This run uses the IHP SG13G2 PDK with a modified .lib file. The gates' delay, capacitance and power values were changed, so the results differ from those of the original IHP SG13G2. The other PDK files (.lef, .gds, wire RC) are unchanged.

<file path="config.mk">
export PLATFORM = ihp-sg13g2
export DESIGN_NAME = rr_mux_arb_4
export DESIGN_NICKNAME = d
export VERILOG_FILES = /design/src/rtl/rr_mux_arb_4.sv
export SDC_FILE = /design/constraint.sdc
export NUM_CORES = 1
export LEC_CHECK = 0
export ABC_AREA = 1
export BUFFER_PORTS_ARGS = -buffer_cell sg13g2_buf_2
export CAP_MARGIN = 30
export CORE_MARGIN = 22
export CORE_UTILIZATION = 51
export DETAILED_ROUTE_END_ITERATION = 16
export HOLD_SLACK_MARGIN = 0.03
export LIB_FILES = /design/modified/sg13g2_stdcell_typ_1p20V_25C.lib
export PLACE_DENSITY = 0.82
export SLEW_MARGIN = 20
export SYNTH_ARGS = -nofsm -noshare
export SYNTH_HDL_FRONTEND = slang
export SYNTH_SLANG_ARGS = --single-unit
</file>
<file path="constraint.sdc">
create_clock -name Clk -period 0.8 [get_ports Clk]
set_input_delay 0.04 -clock Clk [delete_from_list [all_inputs] [get_ports Clk]]
set_output_delay 0.04 -clock Clk [all_outputs]
set_load 0.02 [all_outputs]
</file>
<file path="src/rtl/rr_mux_arb_4.sv">
// rr_mux_arb_4: round-robin arbiter steering a shared 4:1 mux onto a valid/ready output,
// with a per-grant burst limit that forces rotation.
module rr_mux_arb_4 #(
  parameter int W = 8,
  parameter int MAX_HOLD = 4
) (
  input  logic         Clk,
  input  logic         Reset,
  input  logic [3:0]   Req,
  input  logic [W-1:0] In0,
  input  logic [W-1:0] In1,
  input  logic [W-1:0] In2,
  input  logic [W-1:0] In3,
  input  logic         OutReady,
  output logic [3:0]   Gnt,
  output logic [1:0]   Sel,
  output logic [W-1:0] Out,
  output logic         OutValid,
  output logic         Busy
);
  typedef enum logic {IDLE, GRANT} state_t;
  state_t state;
  logic [1:0] ptr, nxt_ptr;
  logic [3:0] hold_cnt;
  logic [W-1:0] data [4];
  logic xfer, rel;
  function automatic logic [1:0] pick(input logic [3:0] r, input logic [1:0] p);
    logic [3:0] rot;
    logic [1:0] k;
    rot = 4'({r, r} >> p);
    k = 2'd0;
    for (int i = 3; i >= 0; i--) if (rot[i]) k = 2'(i);
    return p + k;
  endfunction
  assign data = '{In0, In1, In2, In3};
  assign Busy = state == GRANT;
  assign Gnt = Busy ? 4'b1 << Sel : 4'b0;
  assign OutValid = Busy & Req[Sel];
  assign Out = OutValid ? data[Sel] : '0;
  assign xfer = OutValid & OutReady;
  assign rel = Busy & (!Req[Sel] | (xfer & (hold_cnt == 4'(MAX_HOLD - 1))));
  assign nxt_ptr = Sel + 2'd1;
  // On release the old holder drops to lowest priority but can be re-granted with no bubble
  always_ff @(posedge Clk) begin
    if (Reset) begin
      state <= IDLE;
      ptr <= 2'd0;
      Sel <= 2'd0;
      hold_cnt <= 4'd0;
    end else if (state == IDLE) begin
      if (|Req) begin
        state <= GRANT;
        Sel <= pick(Req, ptr);
        hold_cnt <= 4'd0;
      end
    end else if (rel) begin
      ptr <= nxt_ptr;
      hold_cnt <= 4'd0;
      if (|Req) Sel <= pick(Req, nxt_ptr);
      else state <= IDLE;
    end else if (xfer) begin
      hold_cnt <= hold_cnt + 4'd1;
    end
  end
endmodule

</file>
<file path="ihp-sg13g2_excerpts/config.mk">
# Excerpt of ihp-sg13g2/config.mk
# A value set with ?= is a default, which the design's own settings replace.
export DONT_USE_CELLS += \
sg13g2_lgcp_1 \
sg13g2_sighold \
sg13g2_slgcp_1 \
sg13g2_dfrbp_2
export MIN_ROUTING_LAYER    ?= Metal2
export MAX_ROUTING_LAYER    ?= Metal5
</file>
<file path="ihp-sg13g2_excerpts/tech.lef">
# Excerpt of ihp-sg13g2/lef/sg13g2_tech.lef
LAYER Metal1
  TYPE ROUTING ;
  DIRECTION HORIZONTAL ;
  PITCH 0.42 ;
  WIDTH 0.16 ;
END Metal1
LAYER Metal2
  TYPE ROUTING ;
  DIRECTION VERTICAL ;
  PITCH 0.48 ;
  WIDTH 0.20 ;
END Metal2
LAYER Metal3
  TYPE ROUTING ;
  DIRECTION HORIZONTAL ;
  PITCH 0.42 ;
  WIDTH 0.20 ;
END Metal3
LAYER Metal4
  TYPE ROUTING ;
  DIRECTION VERTICAL ;
  PITCH 0.48 ;
  WIDTH 0.20 ;
END Metal4
LAYER Metal5
  TYPE ROUTING ;
  DIRECTION HORIZONTAL ;
  PITCH 0.42 ;
  WIDTH 0.20 ;
END Metal5
# Excerpt of ihp-sg13g2/lef/sg13g2_stdcell.lef
SITE CoreSite
  CLASS CORE ;
  SIZE 0.48 BY 3.78 ;
END CoreSite
</file>
<file path="ihp-sg13g2_excerpts/setRC.tcl">
# Excerpt of ihp-sg13g2/setRC.tcl
# kohm/um and pF/um, for estimates until the routed wires are extracted.
set_layer_rc -layer Metal2 -resistance 2.53519E-03 -capacitance 1.69121E-04
set_layer_rc -layer Metal3 -resistance 1.54329E-03 -capacitance 1.82832E-04
set_layer_rc -layer Metal4 -resistance 6.31424E-04 -capacitance 1.66454E-04
set_layer_rc -layer Metal5 -resistance 6.84051E-04 -capacitance 8.57431E-05
set_wire_rc -signal -resistance 2.07259E-03 -capacitance 1.73072E-04
set_wire_rc -clock -resistance 2.48603E-03 -capacitance 1.44812E-04
</file>
<file path="ihp-sg13g2_excerpts/modified/cells.lib">
/* modified .lib (not the original values) */
/* Excerpt of the modified library that the flow read. Cells: for some kinds of gate, the type with
   the most total area after synthesis of the first run. Some cells of the worst setup path after
   synthesis of the first run are included. Some of that path's arcs have their delay table, with
   only the index points near the path's slews and loads. Of an arc's conditions, only those that
   set its delay on the path are kept. Further tables are examples, with their first few index
   points only. Everything else is left out. */
/* /design/modified/sg13g2_stdcell_typ_1p20V_25C.lib (modified) */
library (sg13g2_stdcell_typ_1p20V_25C) {
  delay_model : table_lookup;
  capacitive_load_unit (1,pf);
  leakage_power_unit : "1pW";
  time_unit : "1ns";
  voltage_unit : "1V";
  nom_voltage : 1.2;
  power_lut_template (POWER_7x7ds1) {
    variable_1 : input_transition_time;
    variable_2 : total_output_net_capacitance;
  }
  lu_table_template (TIMING_DELAY_7x7ds1) {
    variable_1 : input_net_transition;
    variable_2 : total_output_net_capacitance;
  }
  power_lut_template (passive_POWER_7x1ds1) {
    variable_1 : input_transition_time;
  }
  cell (sg13g2_a221oi_1) {
    area : 14.5152;
    cell_leakage_power : 464.097;
    pin (Y) {
      direction : "output";
      function : "!((A1*A2)+(B1*B2)+C1)";
      timing () {
        related_pin : "A1";
        timing_sense : negative_unate;
        timing_type : combinational;
        cell_rise (TIMING_DELAY_7x7ds1) {
          index_1 ("0.0186, 0.0966, 0.174");
          index_2 ("0.001, 0.0234");
          values ( \
            "0.064074, 0.18441", \
            "0.0810822, 0.20268", \
            "0.0928866, 0.216452" \
          );
        }
      }
    }
    pin (A1) {
      direction : "input";
      capacitance : 0.00338187;
    }
    pin (A2) {
      direction : "input";
      capacitance : 0.00342282;
    }
    pin (B1) {
      direction : "input";
      capacitance : 0.00333396;
    }
    pin (B2) {
      direction : "input";
      capacitance : 0.00344347;
    }
    pin (C1) {
      direction : "input";
      capacitance : 0.00325573;
    }
  }
  cell (sg13g2_buf_16) {
    area : 45.36;
    cell_leakage_power : 3380.35;
    pin (X) {
      direction : "output";
      function : "A";
      timing () {
        related_pin : "A";
        timing_sense : positive_unate;
        timing_type : combinational;
        cell_rise (TIMING_DELAY_7x7ds1) {
          index_1 ("0.0186, 0.0966, 0.174");
          index_2 ("0.001, 0.3744");
          values ( \
            "0.031343, 0.0727675", \
            "0.0524216, 0.0945146", \
            "0.0660946, 0.109316" \
          );
        }
      }
    }
    pin (A) {
      direction : "input";
      capacitance : 0.0209714;
    }
  }
  cell (sg13g2_dfrbpq_1) {
    area : 48.9888;
    cell_leakage_power : 944.455;
    pin (Q) {
      direction : "output";
      function : "IQ";
      timing () {
        related_pin : "CLK";
        timing_sense : non_unate;
        timing_type : rising_edge;
        cell_rise (TIMING_DELAY_7x7ds1) {
          index_1 ("0.0186, 0.0966, 0.174");
          index_2 ("0.0234, 0.039, 0.0648");
          values ( \
            "0.115209, 0.137733, 0.175106", \
            "0.135045, 0.15763, 0.194816", \
            "0.14833, 0.170909, 0.208089" \
          );
        }
      }
    }
    pin (CLK) {
      direction : "input";
      capacitance : 0.00376676;
      internal_power () {
        rise_power (passive_POWER_7x1ds1) {
          index_1 ("0.0186, 0.0966");
          values ( \
            "0.0118201, 0.0114067" \
          );
        }
      }
    }
    pin (D) {
      direction : "input";
      capacitance : 0.00193068;
    }
    pin (RESET_B) {
      direction : "input";
      capacitance : 0.00691786;
    }
    ff (IQ,IQN) {
      clear : "RESET_B'";
      clocked_on : "CLK";
      next_state : "D";
    }
  }
  cell (sg13g2_inv_1) {
    area : 5.4432;
    cell_leakage_power : 162.548;
    pin (Y) {
      direction : "output";
      function : "!(A)";
      internal_power () {
        related_pin : "A";
        rise_power (POWER_7x7ds1) {
          index_1 ("0.0186, 0.0966, 0.174");
          index_2 ("0.001, 0.0234");
          values ( \
            "0.0018676, 0.00240161", \
            "0.00186704, 0.00210435", \
            "0.00209272, 0.00203583" \
          );
        }
      }
    }
    pin (A) {
      direction : "input";
      capacitance : 0.0026954;
    }
  }
  cell (sg13g2_inv_2) {
    area : 7.2576;
    pin (Y) {
      direction : "output";
      function : "!(A)";
      timing () {
        related_pin : "A";
        timing_sense : negative_unate;
        timing_type : combinational;
        cell_fall (TIMING_DELAY_7x7ds1) {
          index_1 ("0.0966, 0.174");
          index_2 ("0.001, 0.0468");
          values ( \
            "0.0307963, 0.105524", \
            "0.038666, 0.136071" \
          );
        }
      }
    }
    pin (A) {
      direction : "input";
      capacitance : 0.00533439;
    }
  }
  cell (sg13g2_nand2_1) {
    area : 7.2576;
    cell_leakage_power : 153.554;
    pin (Y) {
      direction : "output";
      function : "!(A*B)";
      internal_power () {
        related_pin : "B";
        rise_power (POWER_7x7ds1) {
          index_1 ("0.0186, 0.0966");
          index_2 ("0.001, 0.0234, 0.039");
          values ( \
            "0.00214833, 0.00231082, 0.00228364", \
            "0.00198032, 0.00216089, 0.00216662" \
          );
        }
      }
    }
    pin (A) {
      direction : "input";
      capacitance : 0.00294365;
    }
    pin (B) {
      direction : "input";
      capacitance : 0.00303768;
    }
  }
  cell (sg13g2_nand2b_2) {
    area : 14.5152;
    pin (Y) {
      direction : "output";
      function : "!(!A_N*B)";
      timing () {
        related_pin : "B";
        timing_sense : negative_unate;
        timing_type : combinational;
        cell_rise (TIMING_DELAY_7x7ds1) {
          index_1 ("0.0186, 0.0966, 0.174");
          index_2 ("0.001, 0.0468");
          values ( \
            "0.0123485, 0.0527709", \
            "0.0235864, 0.0788315", \
            "0.0290527, 0.0993098" \
          );
        }
      }
    }
    pin (A_N) {
      direction : "input";
      capacitance : 0.00224367;
    }
    pin (B) {
      direction : "input";
      capacitance : 0.00572797;
    }
  }
  cell (sg13g2_nor2_1) {
    area : 7.2576;
    cell_leakage_power : 242.137;
    pin (Y) {
      direction : "output";
      function : "!(A+B)";
    }
    pin (A) {
      direction : "input";
      capacitance : 0.00386166;
    }
    pin (B) {
      direction : "input";
      capacitance : 0.00370721;
    }
  }
  cell (sg13g2_nor2_2) {
    area : 10.8864;
    pin (Y) {
      direction : "output";
      function : "!(A+B)";
      timing () {
        related_pin : "B";
        timing_sense : negative_unate;
        timing_type : combinational;
        cell_rise (TIMING_DELAY_7x7ds1) {
          index_1 ("0.0186, 0.0966, 0.174");
          index_2 ("0.001, 0.0234, 0.039");
          values ( \
            "0.0295079, 0.0943513, 0.137726", \
            "0.0490057, 0.12658, 0.170929", \
            "0.0590387, 0.153532, 0.201804" \
          );
        }
      }
    }
    pin (A) {
      direction : "input";
      capacitance : 0.00737022;
    }
    pin (B) {
      direction : "input";
      capacitance : 0.00711749;
    }
  }
  cell (sg13g2_o21ai_1) {
    area : 9.072;
    cell_leakage_power : 217.821;
    pin (Y) {
      direction : "output";
      function : "!((A1+A2)*B1)";
      timing () {
        related_pin : "A2";
        timing_sense : negative_unate;
        timing_type : combinational;
        cell_rise (TIMING_DELAY_7x7ds1) {
          index_1 ("0.0186, 0.0966, 0.174");
          index_2 ("0.001, 0.0234, 0.039");
          values ( \
            "0.0385993, 0.1428, 0.213666", \
            "0.0580123, 0.166315, 0.237413", \
            "0.0716377, 0.189285, 0.260672" \
          );
        }
      }
    }
    pin (A1) {
      direction : "input";
      capacitance : 0.00377614;
    }
    pin (A2) {
      direction : "input";
      capacitance : 0.00374147;
    }
    pin (B1) {
      direction : "input";
      capacitance : 0.00359479;
    }
  }
  cell (sg13g2_tiehi) {
    area : 7.2576;
    cell_leakage_power : 106.842;
    pin (L_HI) {
      direction : "output";
      function : "1";
    }
  }
  cell (sg13g2_xor2_1) {
    area : 14.5152;
    cell_leakage_power : 262.44;
    pin (X) {
      direction : "output";
      function : "(A^B)";
      timing () {
        related_pin : "B";
        timing_sense : positive_unate;
        timing_type : combinational;
        when : "!A";
        cell_rise (TIMING_DELAY_7x7ds1) {
          index_1 ("0.0186, 0.0966");
          index_2 ("0.001, 0.0234, 0.039");
          values ( \
            "0.0419209, 0.113874, 0.163642", \
            "0.0594586, 0.132628, 0.182817" \
          );
        }
      }
    }
    pin (A) {
      direction : "input";
      capacitance : 0.00769866;
    }
    pin (B) {
      direction : "input";
      capacitance : 0.00688172;
    }
  }
}
</file>
The following results are with the modified .lib, not the original.
**Word-level counts from Yosys, hierarchy flattened**

Cells that the tools add are included.

- $add $sub $neg: 4
- Multipliers: 0
- Div/mod/pow operators: 0
- Order comparisons: 2
- Equality and inequality tests: 4
- Shift operators: 3
- Mux-type cells: 33
- Bitwise logic cells: 6
- Reductions and logical operators: 6

Operator list:

| operator | number |
|---|---|
| $mux W2 | 19 |
| $mux W8 | 3 |
| $mux W4 | 5 |
| $bmux W8 S2 | 1 |
| $shr A8 B2 Y4 | 2 |
| $add A2 B2 Y2 | 2 |
| $add A4 B1 Y4 const B | 1 |
| $and A1 B1 Y1 | 4 |
| $eq A4 B2 Y1 const B | 1 |
| $mux W1 | 4 |
| $ne A2 B1 Y1 const B | 2 |
| $reduce_and A2 Y1 | 2 |
| $reduce_or A4 Y1 | 1 |
| $shl A1 B2 Y4 const A | 1 |
| $ge A3 B3 Y1 const B | 1 |
| $lt A2 B3 Y1 const B | 1 |
| $ne A3 B1 Y1 const B | 1 |
| $not A2 Y3 | 1 |
| $reduce_and A3 Y1 | 1 |
| $add A2 B1 Y2 const B | 1 |
| $bmux W1 S2 | 1 |
| $reduce_bool A2 Y1 | 1 |
| $logic_not A1 Y1 | 1 |
| $or A1 B1 Y1 | 1 |

- Register bits: 9
- Latch bits: 0
- RAM bits: 0
- Bits in read-only memories: 0
- Output and inout port bits: 16
- Word-level logic and storage cells: 62
- Memories: 0

**Logic depth before layout (Yosys ltp)**

Gate-level depths: netlist of the first run.

- Depth after elaboration: 14
- Gate-level depth with buffers: 14
- Gate-level depth less buffers: 13

**Worst setup path after synthesis of the first run**

No wires, ideal clock.

- Path type: register -> register
- Start point: register Sel[0]
- End point: register hold_cnt[3]
- Library setup time: 0.063 ns
- Arrival time: 0.761 ns
- Setup slack: -0.024 ns
- Cell stages (with the launch flop): 12
- Buffers on the path: 1
- Clock period less this slack: 0.824 ns
- Path through: dfrbpq_1 > buf_16 > nand2_2 > nand3_1 > nand2_2 > nor2_2 > inv_4 > o21ai_1 > inv_2 > nand2b_2 > xor2_1 > nor2_1

- Longest elaborated chain between the ends: 9
- Elaborated cells on any way between the ends: 12
- Those cells by class: eq/ne: 1; mux: 4; bitwise: 5; reduce/logical: 2

Ends and longest elaborated chain:

| item | RTL line | text |
|---|---|---|
| start: declaration | 16 | `output logic [1:0] Sel,` |
| start signal: assignment | 53 | `Sel <= pick(Req, ptr);` |
| start signal: assignment | 59 | `if (\|Req) Sel <= pick(Req, nxt_ptr);` |
| $bmux W1 S2 * | 38 | `assign OutValid = Busy & Req[Sel];` |
| $mux W1 (not written as such) * | 38 |  |
| $and A1 B1 Y1 * | 38 |  |
| via OutValid | 18 | `output logic OutValid,` |
| $and A1 B1 Y1 * | 40 | `assign xfer = OutValid & OutReady;` |
| $and A1 B1 Y1 | 41 | `assign rel = Busy & (!Req[Sel] \| (xfer & (hold_cnt == 4'(MAX_HOLD - 1))));` |
| $or A1 B1 Y1 | 41 |  |
| $and A1 B1 Y1 | 41 |  |
| $ne A3 B1 Y1 (no line) / $mux W4 (equally long branches) | - |  |
| $reduce_and A2 Y1 (no line) / $mux W4 (equally long branches) | - |  |
| end signal: assignment | 62 | `hold_cnt <= hold_cnt + 4'd1;` |
| end: declaration | 24 | `logic [3:0] hold_cnt;` |

The timed path passes the listed nets; every way through them passes the cells marked *. The select of a mux whose other input is x is not followed.
A chain may end at the register's enable or synchronous reset.

**Worst setup path after layout of the first run**

- Start point: register Sel[0]
- End point: output port Out[7]

- Longest elaborated chain between the ends: 5
- Elaborated cells on any way between the ends: 8
- Those cells by class: mux: 6; bitwise: 2

Ends and longest elaborated chain:

| item | RTL line | text |
|---|---|---|
| $not A2 Y3 (not written as such) | 39 | `assign Out = OutValid ? data[Sel] : '0;` |
| $bmux W8 S2 | 39 |  |
| $mux W8 (not written as such) (2 in series) | 39 |  |
| $mux W8 * | 39 |  |
| end: declaration | 17 | `output logic [W-1:0] Out,` |

Mark *: on every way between the ends. The rest lies on a longest branch, timed or not. The select of a mux whose other input is x is not followed.

**The excerpt's cells in the synthesized netlist of the first run**

Instances and area:

| cell type | number | area of all instances (um^2) |
|---|---|---|
| nand2_1 | 68 | 493.5 |
| dfrbpq_1 | 9 | 440.9 |
| inv_1 | 31 | 168.7 |
| o21ai_1 | 18 | 163.3 |
| a221oi_1 | 8 | 116.1 |
| nor2_1 | 11 | 79.8 |
| buf_16 | 1 | 45.4 |
| xor2_1 | 2 | 29.0 |
| inv_2 | 2 | 14.5 |
| nand2b_2 | 1 | 14.5 |
| nor2_2 | 1 | 10.9 |
| tiehi | 1 | 7.3 |
| other types (12) | 47 | 477.2 |
| all cells | 200 | 2061.2 |

**Slew, load and delay along the worst setup path after synthesis of the first run**

No wires, ideal clock.

- Path type: register -> register
- Launch clock arrival: 0.0000 ns

Arcs:

| cell type | timing arc | transitions | slew at the input (ns) | fanout | load (pF) | arc delay (ns) | output arrival (ns) |
|---|---|---|---|---|---|---|---|
| dfrbpq_1 | CLK to Q | rise to rise | 0.0000 | 4 | 0.0550 | 0.1563 | 0.1563 |
| buf_16 | A to X | rise to rise | 0.1196 | 10 | 0.0434 | 0.0613 | 0.2176 |
| nand2_2 | A to Y | rise to fall | 0.0164 | 3 | 0.0088 | 0.0269 | 0.2445 |
| nand3_1 | C to Y | fall to rise | 0.0231 | 1 | 0.0058 | 0.0288 | 0.2732 |
| nand2_2 | A to Y | rise to fall | 0.0268 | 2 | 0.0098 | 0.0304 | 0.3036 |
| nor2_2 | B to Y | fall to rise | 0.0261 | 3 | 0.0339 | 0.1267 | 0.4303 |
| inv_4 | A to Y | rise to fall | 0.1489 | 10 | 0.0384 | 0.0711 | 0.5015 |
| o21ai_1 | A2 to Y | fall to rise | 0.0514 | 3 | 0.0133 | 0.1051 | 0.6065 |
| inv_2 | A to Y | rise to fall | 0.1107 | 4 | 0.0143 | 0.0552 | 0.6617 |
| nand2b_2 | B to Y | fall to rise | 0.0390 | 1 | 0.0070 | 0.0211 | 0.6828 |
| xor2_1 | B to X | rise to rise | 0.0197 | 1 | 0.0038 | 0.0512 | 0.7340 |
| nor2_1 | B to Y | rise to fall | 0.0337 | 1 | 0.0019 | 0.0270 | 0.7610 |

- Arrival time: 0.7610 ns
- Required time: 0.7373 ns
- Setup slack: -0.0237 ns

The following results are with the modified .lib, not the original.
==> PnR_summary.wiki, run 1 <==
{| class="wikitable"
! Metric !! Value
|-
| Placed cell count || 269
|-
| Final GP Congestion || roughly 0.52
|-
| Global-route wire length before repair || about 8300 um
|-
| Number of max-fanout violations in the final report || 0
|-
| Violation count after the first detailed-routing iteration || 49
|-
| Path class of the lowest-slack min-delay path || primary input to flip-flop
|-
| Worst path required time || 0.76 ns
|-
| ANT nets after route || 0
|-
| Setup slack at placement || 0.05562 ns
|-
| Diode insertion count for antenna repair || 0
|-
| Switching part of the total power || 0.4311
|-
| Number of maximum-capacitance constraint violations || 0
|-
| Number of pins exceeding their max-slew limit in the final report || 0
|-
| Metal3 wire length || 2625 um
|-
| Post-synthesis sequential element count || 9
|-
| Total Nets Final || 318
|-
| Register Area || roughly 440 um^2
|-
| Maximum clock frequency || between 1000 and 1500 MHz
|-
| Number of distinct library cell variants in the gate-level netlist after synthesis || 24
|-
| Status || complete, no violations
|-
| Period utilization || 0.9494
|-
| Starting utilization of the core area || 0.5379
|-
| Final critical path time including I/O delays and setup || 0.7595 ns
|-
| Largest fanout on the critical path || 8
|-
| GRT Util Overall || 0.06480
|-
| Relative slew slack || 0.9454
|-
| Sequential fraction of the synthesis area || 0.2139
|-
| Wire length on Metal2 || 2581 um
|-
| Arrival time at the worst endpoint || 0.72 ns
|-
| Count of pins on the block boundary || between 50 and 60
|-
| Number of cells produced by synthesis || 200
|-
| Leak pwr || 162.3 nW
|-
| Largest net degree at the start of global routing || 9
|-
| Nature of the critical path endpoint || output port
|-
| Avg Synthesized Cell Area || 10.31 um^2
|-
| Count of synthesis-stage warnings from yosys || 1
|-
| Clock group share of total power || 0.083
|-
| Fraction of layout cells with a size suffix above 1 || 0.2698
|-
| Power density over the cells || 1309 mW/mm^2
|-
| Cell type with the largest total area after synthesis || nand2_1
|-
| Die outline width || approximately 110 um
|-
| Die area || 0.01157 mm^2
|-
| Syn-to-layout area delta || 31.51%
|-
| Main synth FF type || dfrbpq_1
|-
| Maximum clock skew at final layout || 0.004054 ns
|-
| Final worst-path setup slack || between 0.04 and 0.05 ns
|-
| Cell Rows || 16
|-
| Most common library cell in the layout ignoring fill and taps || nand2_1
|-
| Initial antenna violation count || 0
|-
| # Taps || 0
|-
| Clock tree from TritonCTS || done
|-
| Area share of the largest cell type after synthesis || 0.2394
|-
| Core area || ~0.0038 mm^2
|-
| Via count of the first global-routing pass || 1375
|-
| Final-report setup violation count || 0
|-
| Setup repair after global routing missed its margin || yes
|-
| Slew at the pin closest to its max-slew limit || 0.1369 ns
|-
| Port Buffer Count || 54
|-
| CTS Root Buffer Type || buf_2
|-
| Total overflow reported by the global router || 0
|-
| Most area-consuming cells after synthesis || nand2_1, dfrbpq_1, inv_1
|-
| Number of cells in the finished layout apart from fillers || 278
|-
| Chip height || 107.6 um
|-
| Type of origin of the critical path || flip-flop
|-
| Clock latency of the later-clocked register in the worst-skew pair || 0.09 ns
|-
| Detailed-route wire length || 5269 um
|-
| Clock buffers created by TritonCTS || 3
|-
| First-pass detailed-route iteration total || 4
|-
| Sum of net half-perimeters after detailed placement || 4588 um
|-
| Vias per cell || 5.119
|-
| P_int || about 0.0020 W
|-
| Top layer in use || Metal4
|-
| H-tree levels || 1
|-
| Routed via count || 1423
|-
| Clock Pin Slew Worst Setup and Hold Paths || 0.04 ns
|-
| Maximum clock path buffer count || 2
|-
| Net Sw Power || between 0.0015 and 0.002 W
|-
| Total number of clock tree sinks || 9
|-
| Number of failing hold endpoints at the final stage || 0
|-
| Syn Std Cell Area || 0.002061 mm^2
|-
| Critical path class || flip-flop to output port
|-
| Routed wl Metal4 || 62 um
|-
| Combinational share of power || 0.672
|-
| VDD IR max || 11.61 mV
|-
| Leading cell types in the layout, fill and taps excluded || nand2_1, buf_2, inv_1, o21ai_1, nand3_1
|-
| Footprint of the multi-input gates || 0.001335 mm^2
|-
| Total Negative Setup Slacks || 0 ns
|-
| Number of remaining DRC errors || 0
|-
| Filler cell count || 221
|-
| Sequential Power Share || 0.245
|-
| Routed len/inst || 18.95 um
|}
metal layers:
layer   global-route usage  vias up
Metal1                   -      800
Metal2              0.1624      603
Metal3              0.1043       20
Metal4                   0        0
Metal5                   0        -
stage by stage:
step           cell area [um^2]  utilization  hold WS, ns  total power, W
2_1_floorplan              2121            -      0.07870        0.002602
4_1_cts                    2669       0.6965       0.1529        0.003426
6_report                   2711       0.7074       0.1540        0.003549
5_1_grt                    2711       0.7074       0.1584        0.003830
3_3_place_gp               2609       0.6809       0.1184        0.003092
3_5_place_dp               2609       0.6809       0.1196        0.003121
layout make-up:
cell class	instances	share of cell area
multi-input combinational	152	0.4926
inverter	35	0.07764
tie	9	0.02410
sequential	9	0.1633
clock buffer	4	0.01539
timing repair buffer	69	0.2269
cells by family after synthesis:
logic type,after synthesis,share of synthesized area
compound gates,36,0.1796
xor+xnor,3,0.02113
buf+inv,38,0.1364
flops,9,0.2139
other cells,1,0.003521
simple gates,113,0.4454
critical path, stage by stage, from the launching register on:
cell and delay (ns):
dfrbpq_2 0.11, inv_4 0.04, nand2_2 0.03, nand3_1 0.03, nand2_2 0.04, nor2_2 0.08
inv_4 0.04, buf_1 0.09, nor2_1 0.09, buf_2 0.07
state kept, by name (all words and copies together), names as in the netlist:
name,cells
ptr,2
Sel,2
Busy,1
hold_cnt,4
timing repair:
action,CTS,global route
pin swaps,0,3
hold buffers,1,0
gates resized for setup,1,4
setup buffers,0,4
setup endpoints to repair,6,12
endpoints found under the hold margin,1,0
path summary, 6_finish.rpt:
kind / endpoint / slack (ns) / cells after the start / from
worst min register to register: hold_cnt[2] / 0.17 / 2 / hold_cnt[2]
worst max register to register: hold_cnt[1] / 0.08 / 10 / Sel[0]
worst min-delay path: Busy / 0.15 / 4 / Req[1]
worst max-delay path: Out[7] / 0.04 / 9 / Sel[0]
cell usage after synthesis (2+ instances only):
master     n
inv_4      2
inv_2      2
a221oi_1   8
nand2_2    4
nand2b_1   5
xor2_1     2
nand2_1   68
inv_1     31
dfrbpq_1   9
a21oi_1   10
nand3_1   15
o21ai_1   18
nand3b_1   5
nor2_1    11
power groups by stage:
stage,Sequential [W],Combinational (W),Clock (W)
floorplan,0.000882,0.00172,0
global placement,0.000874,0.00222,0
detailed placement,0.000874,0.00225,0
CTS,0.000867,0.00226,0.000299
global route,0.000876,0.00264,0.000316
finish,0.000869,0.00239,0.000295
Note: power is estimated with default switching activity, not from simulation.
==> inputs of run 2 (changes only) <==
- SETUP_SLACK_MARGIN: not set -> 0.3
The following results are with the modified .lib, not the original.
==> PnR_summary.wiki, run 2 (synthesis gave the netlist of run 1 again) <==
{| class="wikitable"
! Metric !! Value
|-
| Final-report setup violation count || 0
|-
| Initial antenna violation count || 0
|-
| Arrival time at the worst endpoint || 0.76 ns
|-
| Slew at the pin closest to its max-slew limit || 0.1395 ns
|-
| Largest Register || hold_cnt
|-
| Crit path buf inv count || 3
|-
| Maximum clock frequency || 1365 MHz
|-
| Nature of the critical path endpoint || flip-flop
|-
| # Taps || 0
|-
| Critical path class || flip-flop to flip-flop
|-
| Vias per cell || 5.590
|-
| Total number of clock tree sinks || 9
|-
| Syn-to-layout area delta || 56.34%
|-
| Count of pins on the block boundary || between 50 and 60
|-
| Final critical path time including I/O delays and setup || between 0.7 and 0.8 ns
|-
| Routed via count || 1772
|-
| Placed cell count || 268
|-
| Starting utilization of the core area || 0.5379
|-
| CTS Root Buffer Type || buf_2
|-
| Chip height || approximately 110 um
|-
| Via count of the first global-routing pass || 1571
|-
| Registers with the most flip-flops || hold_cnt: 4 flops, Sel: 2 flops, ptr: 2 flops
|-
| Clock buffers created by TritonCTS || 3
|-
| Relative slew slack || 0.9444
|-
| Sum of net half-perimeters after detailed placement || 4591 um
|-
| Die outline width || between 100 and 150 um
|-
| Clock tree from TritonCTS || done
|-
| Total Negative Setup Slacks || 0 ns
|-
| First-pass detailed-route iteration total || 4
|-
| Die area || 0.01157 mm^2
|-
| CP Cell Sequence || inv_4 > nand2_2 > nand3_1 > nand2_2 > nor2_2 > inv_4 > o21ai_1 > buf_2 > o21ai_1 > nand2b_1 > a21oi_1
|-
| Violation count after the first detailed-routing iteration || 134
|-
| Type of origin of the critical path || flip-flop
|-
| Routed len/inst || 21.95 um
|-
| Detailed-route wire length || 6959 um
|-
| Flip-flop count of the largest register, all copies and words added || 4
|-
| Number of remaining DRC errors || 0
|-
| Number of failing hold endpoints at the final stage || 0
|-
| Power density over the cells || 1471 mW/mm^2
|-
| VDD IR max || around 46 mV
|-
| Number of pins exceeding their max-slew limit in the final report || 0
|-
| Final GP Congestion || between 0.5 and 0.6
|-
| Family of cells with the greatest summed delay on the critical path || simple AND/OR/NAND/NOR gates
|-
| Largest incremental delay on the critical path || 0.12 ns
|-
| Clock latency of the later-clocked register in the worst-skew pair || 0.09 ns
|-
| Post-route cell area || between 0.003 and 0.004 mm^2
|-
| Leading cell types in the layout, fill and taps excluded || buf_2, nand2_1, buf_1, inv_1, o21ai_1
|-
| Leak pwr || roughly 140 nW
|-
| Number of cells in the finished layout apart from fillers || 317
|-
| Number of maximum-capacitance constraint violations || 0
|-
| Diode insertion count for antenna repair || 0
|-
| Global-route wire length before repair || 9568 um
|-
| Hold Slack || 0.1404 ns
|-
| H-tree levels || 1
|-
| Largest net degree at the start of global routing || 9
|-
| Setup slack at placement || ~0.009 ns
|-
| Core area || 0.003832 mm^2
|-
| Total overflow reported by the global router || 0
|-
| Worst path required time || 0.83 ns
|-
| Cell Rows || 16
|-
| Status || complete, no violations
|-
| Clock Pin Slew Worst Setup and Hold Paths || 0.04 ns
|-
| Total Nets Final || 357
|-
| Maximum clock path buffer count || 2
|-
| Path class of the lowest-slack min-delay path || primary input to flip-flop
|-
| Final worst-path setup slack || 0.06762 ns
|-
| Max stage delay cell, worst path || dfrbpq_2
|-
| Period utilization || 0.9155
|-
| Port Buffer Count || 54
|-
| Most common library cell in the layout ignoring fill and taps || buf_2
|-
| GRT Util Overall || 0.07519
|-
| Area post-placement || 0.002604 mm^2
|-
| Fraction of layout cells with a size suffix above 1 || 0.3785
|-
| Maximum clock skew at final layout || 0.002027 ns
|-
| Number of max-fanout violations in the final report || 0
|-
| ANT nets after route || 0
|-
| Largest fanout on the critical path || 6
|-
| Setup repair after global routing missed its margin || yes
|}
==> run 2: cell types whose count changed in the layout (fill, tap and decap cells not counted), moves of 4 or more <==
cell / delta
a21oi_1: -4
a21oi_2: +4
buf_1: +30
buf_8: +5
dfrbpq_1: -4
dfrbpq_2: +4
inv_1: -7
inv_2: +5
nand2_1: -12
nand2_2: +12
nor2_1: -8
nor2_2: +8
==> run 2: final timing paths <==
| kind | depth (start not counted) | slack [ns] | endpoint | startpoint |
|---|---|---|---|---|
| max | 11 | 0.07 | hold_cnt[1] | Sel[0] |
| min | 4 | 0.14 | hold_cnt[0] | Reset |
| max reg2reg | 11 | 0.07 | hold_cnt[1] | Sel[0] |
| min reg2reg | 2 | 0.17 | hold_cnt[2] | hold_cnt[2] |
==> run 2: per-layer routing <==
layer	up-vias	GRT usage	wire [um]
Metal1	873	-	-
Metal2	807	0.1895	3268
Metal3	92	0.1157	3097
Metal4	0	0.006127	593
Metal5	-	0	0
==> run 2: timing repair <==
action / in CTS / in global routing
endpoints found under the setup margin: 21 / 21
pin swaps: 13 / 19
hold buffers: 1 / 0
endpoints found under the hold margin: 1 / 0
setup buffers: 30 / 14
resized for setup: 28 / 29
==> run 2: worst reg2reg max path: stages (launching register included) <==
cell and delay, ns:
dfrbpq_2 0.12, inv_4 0.04, nand2_2 0.03, nand3_1 0.03
nand2_2 0.05, nor2_2 0.09, inv_4 0.04, o21ai_1 0.06
buf_2 0.05, o21ai_1 0.06, nand2b_1 0.06, a21oi_1 0.04
==> run 2: layout make-up <==
cell class              instances  area (um^2)
multi-input cells             152         1437
repair buffers                108        997.9
fillers                       152        609.6
flip-flops and latches          9        450.0
inverters                      35        230.4
tie cells                       9        65.32
clock buffers                   4        41.73
==> run 2: power by group <==
group | internal (W) | switching (W)
clock network | 0.000167 | 0.000124
logic | 0.00177 | 0.00179
registers | 0.000800 | 0.0000957
==> run 2: per-stage QoR <==
| step | total power (W) | utilization |
|---|---|---|
| 2_1_floorplan | 0.002609 | - |
| 3_3_place_gp | 0.003091 | 0.6795 |
| 3_5_place_dp | 0.003115 | 0.6795 |
| 4_1_cts | 0.004070 | 0.7836 |
| 5_1_grt | 0.005039 | 0.8409 |
| 6_report | 0.004741 | 0.8409 |
